### src/rtl/lc3b_types.sv
// lc3b_types: shared LC-3b word/BTB types plus the BTB update-controller struct and state enum
package lc3b_types;
  typedef logic [15:0] lc3b_word;
  typedef logic [3:0]  btb_index;
  typedef logic [10:0] btb_tag;
  typedef struct packed {
    lc3b_word pc;
    lc3b_word target;
    logic     taken;
  } btb_upd_t;
  typedef enum logic {SWEEP, RUN} btb_ctrl_state;
endpackage

### src/rtl/btb_upd_fifo.sv
// btb_upd_fifo: synchronous FIFO of resolved-branch updates with full/empty flags and sync clear
module btb_upd_fifo
  import lc3b_types::*;
#(
  parameter int DEPTH = 2
) (
  input  logic     clk,
  input  logic     reset,
  input  logic     clear,
  input  logic     push,
  input  logic     pop,
  input  btb_upd_t din,
  output btb_upd_t dout,
  output logic     full,
  output logic     empty
);
  localparam int AW = $clog2(DEPTH);
  localparam int CW = AW + 1;
  btb_upd_t mem_q [DEPTH];
  logic [AW-1:0] wp_q, wp_d, rp_q, rp_d;
  logic [CW-1:0] cnt_q, cnt_d;
  logic wr, rd;
  always_comb begin
    full  = cnt_q == CW'(DEPTH);
    empty = cnt_q == '0;
    wr    = push & ~full;
    rd    = pop & ~empty;
    wp_d  = wp_q + AW'(wr);
    rp_d  = rp_q + AW'(rd);
    cnt_d = cnt_q + CW'(wr) - CW'(rd);
    dout  = mem_q[rp_q];
  end
  always_ff @(posedge clk) begin
    if (reset | clear) begin
      wp_q  <= '0;
      rp_q  <= '0;
      cnt_q <= '0;
    end else begin
      wp_q  <= wp_d;
      rp_q  <= rp_d;
      cnt_q <= cnt_d;
      if (wr) mem_q[wp_q] <= din;
    end
  end
endmodule

### src/rtl/btb_update_ctrl.sv
// btb_update_ctrl: queues resolved-branch updates and sequences BTB writes plus the invalidate sweep
// Define BTB_FLUSH_EN to add the flush port (discard queue and re-sweep).
module btb_update_ctrl
  import lc3b_types::*;
#(
  parameter int NUM_ENTRIES = 16,
  parameter int FIFO_DEPTH  = 2
) (
  input  logic     clk,
  input  logic     reset,
  input  logic     upd_valid,
  output logic     upd_ready,
  input  lc3b_word upd_pc,
  input  lc3b_word upd_target,
  input  logic     upd_taken,
  input  logic     wr_hold,
`ifdef BTB_FLUSH_EN
  input  logic     flush,
`endif
  output logic     busy,
  output btb_index wr_addr,
  output btb_tag   tag_in,
  output lc3b_word bta_in,
  output logic     valid_in,
  output logic     predict_in,
  output logic     ld_valid,
  output logic     ld_tag,
  output logic     ld_data,
  output logic     ld_predict
);
  btb_ctrl_state state_q, state_d;
  btb_index cnt_q, cnt_d, addr_q;
  btb_tag   tag_q;
  lc3b_word bta_q;
  logic     valid_q, pred_q;
  btb_upd_t head, din;
  logic full, empty, push, pop, sweep, wr_tk, flush_i, unused_pc0;
`ifdef BTB_FLUSH_EN
  assign flush_i = flush;
`else
  assign flush_i = 1'b0;
`endif
  assign din        = '{pc: upd_pc, target: upd_target, taken: upd_taken};
  assign unused_pc0 = head.pc[0];
  btb_upd_fifo #(.DEPTH(FIFO_DEPTH)) u_fifo (
    .clk   (clk),
    .reset (reset),
    .clear (flush_i),
    .push  (push),
    .pop   (pop),
    .din   (din),
    .dout  (head),
    .full  (full),
    .empty (empty)
  );
  // Write controls are driven straight from the FIFO head so a pop lands in the BTB at the next edge.
  always_comb begin
    sweep      = state_q == SWEEP;
    busy       = sweep;
    upd_ready  = ~sweep & ~full;
    push       = upd_valid & upd_ready;
    pop        = ~sweep & ~empty & ~wr_hold & ~flush_i & ~reset;
    wr_tk      = pop & head.taken;
    wr_addr    = sweep ? cnt_q : pop ? head.pc[4:1] : addr_q;
    tag_in     = pop ? head.pc[15:5] : tag_q;
    bta_in     = wr_tk ? head.target : bta_q;
    valid_in   = ~sweep & (wr_tk | valid_q);
    predict_in = pop ? head.taken : pred_q;
    ld_valid   = (sweep & ~reset) | wr_tk;
    ld_tag     = wr_tk;
    ld_data    = wr_tk;
    ld_predict = pop;
    state_d    = flush_i ? SWEEP : (sweep && cnt_q == btb_index'(NUM_ENTRIES - 1)) ? RUN : state_q;
    cnt_d      = (sweep & ~flush_i) ? cnt_q + 1'b1 : '0;
  end
  always_ff @(posedge clk) begin
    if (reset) begin
      state_q <= SWEEP;
      cnt_q   <= '0;
      addr_q  <= '0;
      tag_q   <= '0;
      bta_q   <= '0;
      valid_q <= 1'b0;
      pred_q  <= 1'b0;
    end else begin
      state_q <= state_d;
      cnt_q   <= cnt_d;
      addr_q  <= wr_addr;
      tag_q   <= tag_in;
      bta_q   <= bta_in;
      valid_q <= valid_in;
      pred_q  <= predict_in;
    end
  end
endmodule
### config.mk
export PLATFORM = asap7
export DESIGN_NAME = btb_update_ctrl
export DESIGN_NICKNAME = d
export VERILOG_FILES = /design/src/rtl/lc3b_types.sv /design/src/rtl/btb_upd_fifo.sv /design/src/rtl/btb_update_ctrl.sv
export SDC_FILE = /design/constraint.sdc
export NUM_CORES = 1
export LEC_CHECK = 0
export BUFFER_PORTS_ARGS = -buffer_cell BUFx4_ASAP7_75t_R
export CAP_MARGIN = 25
export CORE_ASPECT_RATIO = 0.7
export CORE_MARGIN = 1
export CORE_UTILIZATION = 30
export CORNER = WC
export DETAILED_ROUTE_END_ITERATION = 8
export GPL_TIMING_DRIVEN = 0
export PLACE_DENSITY = 0.51
export SLEW_MARGIN = 20
export SYNTH_ARGS = -nofsm -noshare
export SYNTH_HDL_FRONTEND = slang
export SYNTH_HIERARCHICAL = 1
export SYNTH_MINIMUM_KEEP_SIZE = 0
export SYNTH_SLANG_ARGS = --single-unit
### constraint.sdc
# times in ps, capacitances in fF
create_clock -name clk -period 430 [get_ports clk]
set_clock_uncertainty 10 [all_clocks]
set_input_delay 21.5 -clock clk [delete_from_list [all_inputs] [get_ports clk]]
set_output_delay 21.5 -clock clk [all_outputs]
set_load 5 [all_outputs]
### asap7_excerpts/config.mk
# Some lines of asap7/config.mk
# A value set with ?= is a default, which the design's own settings replace.
export DONT_USE_CELLS          = *x1p*_ASAP7* *xp*_ASAP7*
export DONT_USE_CELLS          += SDF* ICG*
export IO_PLACER_H             ?= M4
export IO_PLACER_V             ?= M5
export MIN_ROUTING_LAYER       ?= M2
export MIN_CLK_ROUTING_LAYER   ?= M4
export MAX_ROUTING_LAYER       ?= M7
### asap7_excerpts/tech.lef
# Some lines of asap7/lef/asap7_tech_1x_201209.lef
LAYER M1
  TYPE ROUTING ;
  DIRECTION VERTICAL ;
  PITCH 0.036 ;
  WIDTH 0.018 ;
END M1
LAYER M2
  TYPE ROUTING ;
  DIRECTION HORIZONTAL ;
  WIDTH 0.018 ;
  PITCH 0.045 0.036 ;
END M2
LAYER M3
  TYPE ROUTING ;
  DIRECTION VERTICAL ;
  PITCH 0.036 ;
  WIDTH 0.018 ;
END M3
LAYER M4
  TYPE ROUTING ;
  DIRECTION HORIZONTAL ;
  PITCH 0.048 ;
  WIDTH 0.024 ;
END M4
LAYER M5
  TYPE ROUTING ;
  DIRECTION VERTICAL ;
  PITCH 0.048 ;
  WIDTH 0.024 ;
END M5
LAYER M6
  TYPE ROUTING ;
  DIRECTION HORIZONTAL ;
  PITCH 0.064 ;
  WIDTH 0.032 ;
END M6
LAYER M7
  TYPE ROUTING ;
  DIRECTION VERTICAL ;
  PITCH 0.064 ;
  WIDTH 0.032 ;
  TYPE ROUTING ;
  DIRECTION VERTICAL ;
END M7
# Some lines of asap7/lef/asap7sc7p5t_28_R_1x_220121a.lef
SITE asap7sc7p5t
  CLASS CORE ;
  SIZE 0.054 BY 0.270 ;
END asap7sc7p5t
### asap7_excerpts/setRC.tcl
# Some lines of asap7/setRC.tcl
# kohm/um and fF/um, for estimates until the routed wires are extracted.
set_layer_rc -layer M2 -resistance 4.62311E-02 -capacitance 1.84542E-01
set_layer_rc -layer M3 -resistance 3.63251E-02 -capacitance 1.53955E-01
set_layer_rc -layer M4 -resistance 2.03083E-02 -capacitance 1.89434E-01
set_layer_rc -layer M5 -resistance 1.93005E-02 -capacitance 1.71593E-01
set_layer_rc -layer M6 -resistance 1.18619E-02 -capacitance 1.76146E-01
set_layer_rc -layer M7 -resistance 1.25311E-02 -capacitance 1.47030E-01
set_wire_rc -signal -resistance 3.23151E-02 -capacitance 1.73323E-01
set_wire_rc -clock -resistance 5.13971E-02 -capacitance 1.44549E-01
### asap7_excerpts/cells.lib
/* Excerpt of the cell library that the flow read, with its values unchanged. It holds, for a
   selection of cell families, the type with the most instances after synthesis of the first run. It
   also covers part of the worst setup path after layout of the first run. Delay tables are given
   for some arcs of that path. Of an arc's conditions, only those that set its delay on the path are
   kept. Units and nominal conditions, the same in each file, are given once. Everything else is
   left out. */
/* asap7/lib/NLDM/asap7sc7p5t_INVBUF_RVT_SS_nldm_220122.lib.gz */
library (asap7sc7p5t_INVBUF_RVT_SS_nldm_211120) {
  delay_model : table_lookup;
  capacitive_load_unit (1,ff);
  leakage_power_unit : "1pW";
  time_unit : "1ps";
  voltage_unit : "1V";
  nom_temperature : 100;
  nom_voltage : 0.63;
  operating_conditions (PVT_0P63V_100C) {
    process : 1;
    temperature : 100;
    voltage : 0.63;
  }
  lu_table_template (delay_template_7x7_x1) {
    variable_1 : input_net_transition;
    variable_2 : total_output_net_capacitance;
  }
  cell (BUFx6f_ASAP7_75t_R) {
    area : 0.1458;
    pin (Y) {
      direction : output;
      function : "A";
      timing () {
        related_pin : "A";
        timing_sense : positive_unate;
        timing_type : combinational;
        cell_rise (delay_template_7x7_x1) {
          index_1 ("5, 10, 20, 40, 80, 160, 320");
          index_2 ("2.88, 5.76, 11.52, 23.04, 46.08, 92.16, 184.32");
          values ( \
            "20.5335, 24.3213, 31.0418, 43.7513, 68.6791, 118.332, 217.476", \
            "22.4354, 26.2877, 32.9521, 45.683, 70.6435, 120.283, 219.439", \
            "26.0903, 29.8465, 36.5101, 49.2132, 74.2049, 123.891, 223.056", \
            "32.6793, 36.4116, 43.1712, 55.8653, 80.8319, 130.511, 229.672", \
            "41.9632, 45.89, 52.7456, 65.4894, 90.5078, 140.126, 239.295", \
            "55.0518, 59.2984, 66.3618, 79.146, 104.113, 153.693, 252.871", \
            "72.2747, 77.3622, 84.9622, 97.9026, 122.668, 172.183, 271.924" \
          );
        }
      }
    }
    pin (A) {
      direction : input;
      capacitance : 1.11924;
    }
  }
  cell (INVx1_ASAP7_75t_R) {
    area : 0.04374;
    leakage_power () {
      value : 707.158;
    }
    pin (Y) {
      direction : output;
      function : "!A";
    }
    pin (A) {
      direction : input;
      capacitance : 0.578766;
    }
  }
}
/* asap7/lib/NLDM/asap7sc7p5t_OA_RVT_SS_nldm_211120.lib.gz */
library (asap7sc7p5t_OA_RVT_SS_nldm_211120) {
  lu_table_template (delay_template_7x7_x1) {
    variable_1 : input_net_transition;
    variable_2 : total_output_net_capacitance;
  }
  cell (OA21x2_ASAP7_75t_R) {
    area : 0.10206;
    leakage_power () {
      value : 2495.68;
    }
    pin (Y) {
      direction : output;
      function : "(A1 * B) + (A2 * B)";
    }
    pin (A1) {
      direction : input;
      capacitance : 0.513005;
    }
    pin (A2) {
      direction : input;
      capacitance : 0.542924;
    }
    pin (B) {
      direction : input;
      capacitance : 0.531608;
    }
  }
  cell (OAI21x1_ASAP7_75t_R) {
    area : 0.11664;
    pin (Y) {
      direction : output;
      function : "(!A1 * !A2) + (!B)";
      timing () {
        related_pin : "B";
        timing_sense : negative_unate;
        timing_type : combinational;
        when : "(!A1 * A2)";
        cell_rise (delay_template_7x7_x1) {
          index_1 ("5, 10, 20, 40, 80, 160, 320");
          index_2 ("0.72, 1.44, 2.88, 5.76, 11.52, 23.04, 46.08");
          values ( \
            "8.19309, 10.6471, 15.4318, 24.8415, 43.4322, 80.3532, 154.138", \
            "10.0021, 12.4443, 17.2734, 26.6699, 45.2691, 82.1106, 155.905", \
            "13.127, 16.0985, 20.9088, 30.3401, 48.9148, 85.7386, 159.617", \
            "17.3281, 21.4782, 27.9025, 37.7898, 56.5249, 93.3597, 166.807", \
            "22.5273, 28.4069, 37.5461, 51.2348, 71.7405, 108.416, 181.954", \
            "29.4795, 37.3772, 49.853, 68.9782, 97.3954, 139.059, 212.137", \
            "37.8437, 48.1842, 65.2948, 91.8773, 131.752, 189.849, 273.82" \
          );
        }
      }
    }
    pin (A1) {
      direction : input;
      capacitance : 1.02824;
    }
    pin (A2) {
      direction : input;
      capacitance : 0.874367;
    }
    pin (B) {
      direction : input;
      capacitance : 1.16756;
    }
  }
}
/* asap7/lib/NLDM/asap7sc7p5t_SEQ_RVT_SS_nldm_220123.lib */
library (asap7sc7p5t_SEQ_RVT_SS_nldm_220123) {
  cell (DFFHQNx1_ASAP7_75t_R) {
    area : 0.2916;
    leakage_power () {
      value : 3148.24;
    }
    pin (QN) {
      direction : output;
      function : "IQN";
    }
    pin (CLK) {
      direction : input;
      capacitance : 0.446638;
    }
    pin (D) {
      direction : input;
      capacitance : 0.524726;
    }
    ff (IQN,IQNN) {
      clocked_on : "CLK";
      next_state : "!D";
    }
  }
}
Use of the excerpt's cells after synthesis of the first run
{ "synth_cells_by_type": {"columns": ["cell", "n", "total_area_um2"], "rows": [
  ["DFFHQNx1", 108, 31.493],
  ["INVx1", 97, 4.243],
  ["OA21x2", 81, 8.267],
  ["OAI21x1", 32, 3.732],
  ["BUFx6f", 7, 1.021],
  ["other types (23)", 294, 27.746],
  ["all cells", 619, 76.501]
]} }

Slew, load and delay along the final worst setup path of the first run
Extracted parasitics: loads include the wires, and delays are computed at the effective capacitance, not at the whole load.
{ "layout_launch": {"kind": "register to output", "launch_clk_at_ps": 99.3} }
{ "layout_path_arcs": {"columns": ["cell", "pins", "edge_in_out", "input_wire_delay_ps", "in_slew_ps", "fanout", "output_load_fF", "arc_delay_ps"], "rows": [
  ["DFFHQNx1", "CLK to QN", "rise to fall", 0.0, 47.7, 2, 1.78, 94.6],
  ["BUFx6f", "A to Y", "fall to fall", 0.1, 44.2, 5, 3.53, 37.4],
  ["OR4x1", "C to Y", "fall to fall", 0.5, 14.4, 2, 2.01, 67.9],
  ["BUFx6f", "A to Y", "fall to fall", 0.1, 36.4, 6, 10.82, 42.3],
  ["BUFx6f", "A to Y", "fall to fall", 0.8, 27.2, 4, 2.94, 31.3],
  ["OR3x1", "B to Y", "fall to fall", 0.3, 12.5, 2, 2.44, 55.7],
  ["OAI21x1", "B to Y", "fall to rise", 0.2, 36.6, 1, 1.75, 21.8],
  ["BUFx6f", "A to Y", "rise to rise", 0.4, 42.0, 1, 5.20, 35.9]
]} }
{ "layout_capture": {"t_arrival_ps": 489.2, "t_required_ps": 398.5, "slack_ps": -90.7} }

==> results of run 1 <==
## final cells by class
class | count | area (um^2)
fill | 1243 | 136
multi-input combinational | 350 | 36.8
sequential | 106 | 30.9
timing repair buffer | 229 | 24.1
buffer | 51 | 7.36
inverter | 97 | 4.56
tap | 96 | 2.80
clock buffer | 11 | 1.24
clock inverter | 5 | 0.933
timing repair inverter | 1 | 0.0875
tie | 2 | 0.0875
## metrics by stage
step	std cells	TNS, ps	power (mW)	util
6_report	948	-4715	0.406	0.444
5_1_grt	948	-6164	0.417	0.444
4_1_cts	919	-5979	0.406	0.435
3_5_place_dp	780	-3368	0.275	0.354
3_3_place_gp	780	-3210	0.275	0.354
2_1_floorplan	610	-937	0.263	-
## flip-flops by register name, indices dropped and copies added, names as in the netlist
| name | flops |
|---|---|
| addr_q | 4 |
| bta_q | 16 |
| cnt_q | 4 |
| pred_q | 1 |
| state_q | 1 |
| tag_q | 11 |
| u_fifo/cnt_q | 2 |
| u_fifo/mem_q | 64 |
| u_fifo/rp_q | 1 |
| u_fifo/wp_q | 1 |
| valid_q | 1 |
## worst max path at each step
stage | end | slack (ps) | cells after the start
floorplan | u_fifo/rp_q | -41 | 9
global placement | bta_in[5] | -70 | 8
detailed placement | bta_in[5] | -71 | 8
CTS | bta_in[2] | -108 | 8
global route | bta_in[12] | -113 | 7
finish | bta_in[4] | -91 | 7
## where the power goes
group,switching (mW),total [mW],internal (mW),leakage [nW]
combinational,0.0140,0.0395,0.0238,1750
clock,0.0823,0.129,0.0471,29.7
sequential,0.00295,0.237,0.233,296
## layout by cell type, fill, tap and decap left out, types with 4 or more instances in the layout
| master | n |
|---|---|
| BUFx2 | 126 |
| DFFHQNx1 | 106 |
| INVx1 | 91 |
| OA21x2 | 79 |
| BUFx6f | 63 |
| BUFx4 | 45 |
| NAND2x1 | 39 |
| NAND2x2 | 38 |
| AND3x1 | 37 |
| AO21x1 | 35 |
| OAI21x1 | 32 |
| BUFx3 | 27 |
| BUFx12f | 26 |
| OR2x2 | 20 |
| OR3x1 | 18 |
| OA211x2 | 14 |
| AND2x2 | 9 |
| NOR2x1 | 7 |
| AND2x4 | 5 |
| AO221x1 | 5 |
| INVx4 | 4 |
| AO222x2 | 4 |
## repair_timing
action                                 4_1_cts  5_1_grt
setup endpoints to repair                  115      119
pin swaps                                   32       21
setup buffers                               42       21
resized for setup                          211       17
endpoints found under the hold margin       70       15
gates cloned                                17        0
hold buffers                                67       15
## worst register-to-register path, stage delays in order (launching register included)
cell and delay (ps):
DFFHQNx1 95, BUFx6f 38, OR4x1 68, BUFx3 46
BUFx12f 37, INVx11 14, BUFx12f 24, INVx3 10
OR2x2 36, XOR2x2 48, AND2x2 28
## routing by layer
metal  vias to the layer above  GRT usage  share of wire
M7                           -          0              0
M6                           0          0              0
M5                           0     0.0211          0.036
M4                          56     0.0173          0.061
M3                         223      0.127           0.44
M2                        3124      0.177           0.46
M1                        2416          -              -
==> results.yml, run 1 <==
synthesis:
  yosysWarnings: 33
  synth_area_um2: 75.3
  avgSynthCellArea_um2: 0.124
  syn_inst: 609
status:
  status: "finished with violations"
  violations: "negative setup slack"
cells_and_area:
  n_antenna_cell: 0
  design_area_um2: 109
  drive_gt1_frac: 0.561
  syn2layout_area_growth_pct: 44.6
  final_net_count: 884
routing:
  wl_per_cell_um: 1.91
  detail_route.wirelength_um: 1810
  ant_nets: 0
  drt-initial-drc-count: 65
  wl_m2_um: 836
  wl_m4_um: 110
  firstDrtPassIters: 4
  wl_m3_um: 793
  route.vias.total: 5819
  via_per_inst: 6.14
  drc: 0
worst_setup_path:
  reg2reg_from: "state_q"
  endpoint_kind: "output port"
  worst_path_dominant_cell_family: "buffers and inverters"
  reg2reg_setup_slack_ps: -43
  critical-path-slowest-cell: "DFFHQNx1"
  cp_slowest_stage_delay_ps: 95
  critPathMostFrequentCell: "BUFx6f"
  worstSetupPathType: "reg2out"
  r2r_cells: 10
  crit_required_ps: 399
  arrival_ps: 489
  start_kind: "flip-flop"
  crit_fanout: 6
  cp_cell_sequence: "BUFx6f -> OR4x1 -> BUFx6f -> BUFx6f -> OR3x1 -> OAI21x1 -> BUFx6f"
  crit_start: "state_q"
  r2r-end: "u_fifo/rp_q"
  path_buf_inv: 4
global_routing:
  grtUsageTotal: 0.0700
  grt_pass1_vias: 5525
  overflow: 0
  grt_first_pass_wirelength_um: 2790
  grt_start_max_net_pins: 20
hold_path:
  hold_start: "reset"
  hold_depth: 4
  min_to: "u_fifo/cnt_q[1]"
  hold_class: "in2reg"
clocking:
  cts_tree: "done"
  cts_num_sinks: 106
  h-tree-depth: 3
  numCtsBuffers: 9
  clk_latency_ps: 102
  root_buffer: "BUFx4"
  clk_pin_slew_ps: 48
  clock_path_buffers: 2
die:
  die_y_um: 15.3
  core_area_um2: 245
  dieWidth_um: 20.9
  rows: 48
  io_pins: 76
  die_area_um2: 319
  start_util: 0.307
placement:
  dpl_cell_area_um2: 86.8
  dp_slack_ps: -71.4
  dp_hpwl_um: 1220
  io_buffers: 74
  gp_congestion: 0.538
sta:
  final_hold_viol_count: 0
  fmax_ghz: 1.92
  max_slew_margin: 0.731
  worstMarginPinSlew_ps: 86.0
  hold_slack_ps: 5.90
  period_needed_ps: 521
  finalSetupViolCount: 106
  report.final.slew_viol_count: 0
  period_share: 1.21
  rsz0062_at_grt: "yes"
  finalWorstSetupSlack_ps: -90.7
run:
  maxCapViolations: 0
pwr:
  power_density_mw_per_mm2: 3730
  ir_drop_mv: 1.65
  p_leak_nw: 2070
Power figures use the tool's default switching activity.
==> run 2, diff against run 1 <==
--- a/config.mk
+++ b/config.mk
@@ -9,11 +9,11 @@
 export CAP_MARGIN = 25
 export CORE_ASPECT_RATIO = 0.7
 export CORE_MARGIN = 1
-export CORE_UTILIZATION = 30
+export CORE_UTILIZATION = 45
 export CORNER = WC
 export DETAILED_ROUTE_END_ITERATION = 8
 export GPL_TIMING_DRIVEN = 0
-export PLACE_DENSITY = 0.51
+export PLACE_DENSITY = 0.7
 export SLEW_MARGIN = 20
 export SYNTH_ARGS = -nofsm -noshare
 export SYNTH_HDL_FRONTEND = slang
==> run 2 against run 1 <==
  * The flow still finishes with violations (negative setup slack)
  * Utilization is 20 points higher
  * Register-to-register slack worse by 10 ps
  * Non-clock buffer count is 18 lower
  * Flip-flop and latch count stayed put
  * Sequential share of layout area is 1.2 points higher
  * Sequential power hardly changed
==> results.yml, run 2 (synthesized netlist as in run 1, its figures left out) <==
worst_setup_path:
  critPathMostFrequentCell: "BUFx6f"
  cp_cell_sequence: "AND2x4 -> OR4x1 -> BUFx6f -> BUFx6f -> OR3x1 -> OAI21x1 -> BUFx6f"
  crit_end: "bta_in[9]"
  worstSetupPathType: "reg2out"
  arrival_ps: 475
  crit_fanout: 8
  reg2reg_setup_slack_ps: -53
  critical-path-slowest-cell: "DFFHQNx1"
  crit_required_ps: 399
  cp_slowest_stage_delay_ps: 93
  r2r_cells: 10
  endpoint_kind: "output port"
  start_kind: "flip-flop"
  reg2reg_from: "u_fifo/cnt_q[1]"
  r2r-end: "u_fifo/mem_q[0][10]"
  crit_start: "u_fifo/cnt_q[1]"
global_routing:
  grtUsageTotal: 0.0892
  grt_pass1_vias: 5273
  grt_first_pass_wirelength_um: 2550
  overflow: 0
  grt_start_max_net_pins: 20
sta:
  max_slew_margin: 0.741
  finalSetupViolCount: 102
  worstMarginPinSlew_ps: 83.0
  period_needed_ps: 507
  report.final.slew_viol_count: 0
  hold_slack_ps: 5.61
  period_share: 1.18
  fmax_ghz: 1.97
  rsz0062_at_grt: "yes"
  finalWorstSetupSlack_ps: -77.0
  final_hold_viol_count: 0
hold_path:
  hold_depth: 4
  hold_class: "in2reg"
cells_and_area:
  largest_register: "u_fifo/mem_q"
  syn2layout_area_growth_pct: 38.6
  final_common_cell: "BUFx2"
  largest_registers: "u_fifo/mem_q: 64 flops, bta_q: 16 flops, tag_q: 11 flops"
  final_net_count: 865
  post-route-util: 0.644
  n_antenna_cell: 0
  final_cell_mix: "BUFx2, DFFHQNx1, INVx1, OA21x2, BUFx4"
  largest_reg_flops: 64
  drive_gt1_frac: 0.539
die:
  io_pins: 76
  die_area_um2: 224
  die_y_um: 12.8
  dieWidth_um: 17.5
  start_util: 0.465
  core_area_um2: 162
  rows: 39
clocking:
  cts_num_sinks: 106
  root_buffer: "BUFx4"
  clk_latency_ps: 100
  h-tree-depth: 3
  clock_path_buffers: 2
  cts_tree: "done"
  clk_pin_slew_ps: 50
  numCtsBuffers: 9
routing:
  wl_per_cell_um: 1.80
  firstDrtPassIters: 4
  drt-initial-drc-count: 94
  detail_route.wirelength_um: 1640
  via_per_inst: 6.37
  drc: 0
  ant_nets: 0
  route.vias.total: 5801
pwr:
  ir_drop_mv: 2.06
  power_density_mw_per_mm2: 4060
  p_total_mw: 0.424
  p_leak_nw: 1920
status:
  status: "finished with violations"
  violations: "negative setup slack"
placement:
  dp_hpwl_um: 1110
  io_buffers: 74
  gp_congestion: 0.550
  dp_slack_ps: -65.7
run:
  maxCapViolations: 0
-- run 2: cell count changes in the layout (fill, tap and decap cells not counted), sizes merged --
cell	delta
BUF	-17
CKINVDC	-1
INV	-1
-- run 2: what timing repair did --
| action | CTS | global route |
|---|---|---|
| hold buffers | 65 | 8 |
| setup buffers | 40 | 15 |
| gates cloned | 9 | 2 |
| hold endpoints to repair | 70 | 8 |
| endpoints found under the setup margin | 112 | 117 |
| pin swaps | 23 | 14 |
| gates resized for setup | 140 | 14 |
-- run 2: layer usage --
metal	track usage	wire length, um	vias up
M1	-	-	2378
M2	0.222	715	3070
M3	0.165	740	301
M4	0.0267	134	52
M5	0.0239	50	0
M6	0	0	0
M7	0	0	-
-- run 2: final cells by class --
| type | count | area, um^2 |
|---|---|---|
| fillers | 787 | 57.7 |
| multi-input cells | 350 | 36.1 |
| flip-flops and latches | 106 | 30.9 |
| repair buffers | 211 | 21.0 |
| plain buffers | 51 | 7.00 |
| inverters | 97 | 4.55 |
| well taps | 78 | 2.27 |
| clock buffers | 12 | 1.76 |
| clock inverters | 4 | 0.642 |
| tie cells | 2 | 0.0875 |
-- run 2: critical path: cells and delay by family (launching register included) --
family	cells	cell delay [ps]
simple gates	3	151
buf+inv	3	109
flops	1	93
compound gates	1	21
-- run 2: worst min-delay path by stage --
stage	to	slack [ps]	start
2_1_floorplan	u_fifo/mem_q[1][16]	29	upd_target[15]
3_3_place_gp	u_fifo/mem_q[1][25]	67	upd_pc[8]
3_5_place_dp	u_fifo/mem_q[1][26]	67	upd_pc[9]
4_1_cts	addr_q[1]	0.4	reset
5_1_grt	u_fifo/mem_q[1][31]	-0.8	upd_pc[14]
6_report	u_fifo/mem_q[1][31]	6	upd_pc[14]
-- run 2: per-stage QoR --
step           setup TNS [ps]  std cells  area (um^2)
2_1_floorplan            -937        610         76.4
3_5_place_dp            -2907        762         86.3
6_report                -4864        911          104
5_1_grt                 -6167        911          104
3_3_place_gp            -2634        762         86.3
4_1_cts                 -5836        890          103
-- run 2: where the power goes --
part	total (mW)	switching (mW)	internal, mW
combinational	0.0376	0.0134	0.0226
sequential	0.237	0.00293	0.233
clock	0.149	0.0809	0.0686
total	0.424	0.0972	0.324
==> run 3, diff against run 2 <==
--- a/config.mk
+++ b/config.mk
@@ -7,13 +7,15 @@
 export LEC_CHECK = 0
 export BUFFER_PORTS_ARGS = -buffer_cell BUFx4_ASAP7_75t_R
 export CAP_MARGIN = 25
+export CELL_PAD_IN_SITES_DETAIL_PLACEMENT = 0
+export CELL_PAD_IN_SITES_GLOBAL_PLACEMENT = 1
 export CORE_ASPECT_RATIO = 0.7
 export CORE_MARGIN = 1
-export CORE_UTILIZATION = 45
+export CORE_UTILIZATION = 41
 export CORNER = WC
 export DETAILED_ROUTE_END_ITERATION = 8
 export GPL_TIMING_DRIVEN = 0
-export PLACE_DENSITY = 0.7
+export PLACE_DENSITY = 0.78
 export SLEW_MARGIN = 20
 export SYNTH_ARGS = -nofsm -noshare
 export SYNTH_HDL_FRONTEND = slang
==> run 3 against run 2 <==
  * The run still ends with negative setup slack unresolved
  * Utilization is 5.2 points lower
  * Design area rose by 1.5%
  * Register-to-register slack improved by 4 ps
  * First-iteration DRC count is 3.2% higher
  * Maximum frequency fell by 2.9%
  * Clock-buffer cell count unchanged
  * Worst hold slack gained 1.3 ps
  * Non-clock buffer count increased by 11
  * Critical path type unchanged
==> results.yml, run 3 (synthesized netlist as in run 1, its figures left out) <==
routing:
  ant_nets: 0
  route.vias.total: 5848
  wl_m4_um: 146
  wl_m3_um: 738
  wl_per_cell_um: 1.84
  wl_m2_um: 765
  detail_route.wirelength_um: 1700
  firstDrtPassIters: 4
  via_per_inst: 6.32
  drc: 0
  drt-initial-drc-count: 97
worst_setup_path:
  cp.depth: 8
  worstSetupPathType: "reg2out"
  crit_required_ps: 399
  critPathMostFrequentCell: "BUFx6f"
  worst_path_dominant_cell_family: "buffers and inverters"
  cp_slowest_stage_delay_ps: 97
  arrival_ps: 490
  cp_cell_sequence: "AND2x4 -> OR4x1 -> BUFx6f -> NOR2x2 -> BUFx6f -> BUFx12f -> OAI21x1 -> BUFx6f"
  crit_fanout: 6
  endpoint_kind: "output port"
  path_buf_inv: 4
  start_kind: "flip-flop"
  r2r_cells: 9
  critical-path-slowest-cell: "DFFHQNx1"
pwr:
  power_density_mw_per_mm2: 4160
  p_leak_nw: 1950
  ir_drop_mv: 2.51
  p_total_mw: 0.441
cells_and_area:
  syn2layout_area_growth_pct: 40.6
  fin_cells: 926
  post-route-util: 0.592
  final_cell_mix: "BUFx2, DFFHQNx1, INVx1, OA21x2, NAND2x1"
  n_antenna_cell: 0
  drive_gt1_frac: 0.527
  fill_cells: 925
  largest_reg_flops: 64
  largest_register: "u_fifo/mem_q"
  largest_registers: "u_fifo/mem_q: 64 flops, bta_q: 16 flops, tag_q: 11 flops"
  final_common_cell: "BUFx2"
  final_net_count: 876
sta:
  period_share: 1.21
  finalSetupViolCount: 103
  fmax_ghz: 1.92
  hold_slack_ps: 6.89
  final_hold_viol_count: 0
  report.final.slew_viol_count: 0
  finalWorstSetupSlack_ps: -91.9
  period_needed_ps: 522
  worstMarginPinSlew_ps: 86.0
  max_slew_margin: 0.731
  rsz0062_at_grt: "yes"
clocking:
  clk_pin_slew_ps: 50
  clk_latency_ps: 101
  numCtsBuffers: 9
  h-tree-depth: 3
  root_buffer: "BUFx4"
  cts_num_sinks: 106
  cts_tree: "done"
  clock_path_buffers: 2
die:
  die_y_um: 13.3
  core_area_um2: 179
  start_util: 0.421
  die_area_um2: 243
  io_pins: 76
  dieWidth_um: 18.2
  rows: 41
status:
  status: "finished with violations"
  violations: "negative setup slack"
global_routing:
  grt_start_max_net_pins: 20
  grt_first_pass_wirelength_um: 2640
  grt_pass1_vias: 5339
  grtUsageTotal: 0.0854
  overflow: 0
placement:
  gp_congestion: 0.568
  dp.cells: 766
  dp_slack_ps: -68.9
  dp_hpwl_um: 1140
  io_buffers: 74
run:
  maxCapViolations: 0
hold_path:
  hold_depth: 4
  hold_class: "in2reg"
run 3: path summary, 6_finish.rpt:
| path | from | endpoint | slack, ps |
|---|---|---|---|
| max | u_fifo/cnt_q[1] | bta_in[9] | -92 |
| max reg2reg | u_fifo/cnt_q[1] | u_fifo/mem_q[0][10] | -50 |
| min reg2reg | u_fifo/mem_q[1][3] | u_fifo/mem_q[1][3] | 87 |
| min | upd_target[8] | u_fifo/mem_q[1][9] | 7 |
run 3: what timing repair did:
| item | in CTS | in global routing |
|---|---|---|
| gates cloned | 12 | 1 |
| resized for setup | 159 | 15 |
| pin swaps | 28 | 14 |
| hold buffers | 65 | 19 |
| hold endpoints to repair | 70 | 19 |
| setup endpoints to repair | 112 | 119 |
| setup buffers | 36 | 20 |
run 3: worst register-to-register path: stages, from the launching register on:
cell      delay [ps]
DFFHQNx1          97
BUFx3             42
INVx4             16
AND2x4            33
NOR2x2            17
AND2x4            35
OA211x2           76
NAND2x2           59
BUFx6f            45
AO21x1            29
run 3: routing by layer:
metal  share of wire  GRT usage
M4             0.086     0.0302
M3              0.43      0.148
M2              0.45      0.223
M5             0.029     0.0210
M6                 0          0
M7                 0          0
run 3: final cells by class:
cell class,instances,area (um^2),share of cell area
Buffer,48,6.63,0.0627
Clock buffer,12,2.00,0.0189
Clock inverter,4,1.08,0.0102
Inverter,97,4.56,0.0431
Multi-Input combinational cell,350,35.3,0.334
Sequential cell,106,30.9,0.292
Tap cell,82,2.39,0.0226
Tie cell,2,0.0875,0.000826
Timing Repair Buffer,225,22.9,0.216
run 3: power by group:
| part | internal, mW | leakage, nW | switching [mW] |
|---|---|---|---|
| registers | 0.233 | 296 | 0.00284 |
| logic | 0.0239 | 1610 | 0.0139 |
| clock network | 0.0802 | 47.6 | 0.0847 |
run 3: through the flow:
step | TNS (ps) | area [um^2]
after floorplan | -937 | 76.4
after global placement | -2856 | 86.4
after detailed placement | -3074 | 86.4
after CTS | -5931 | 103
after global routing | -6350 | 106
final | -5517 | 106
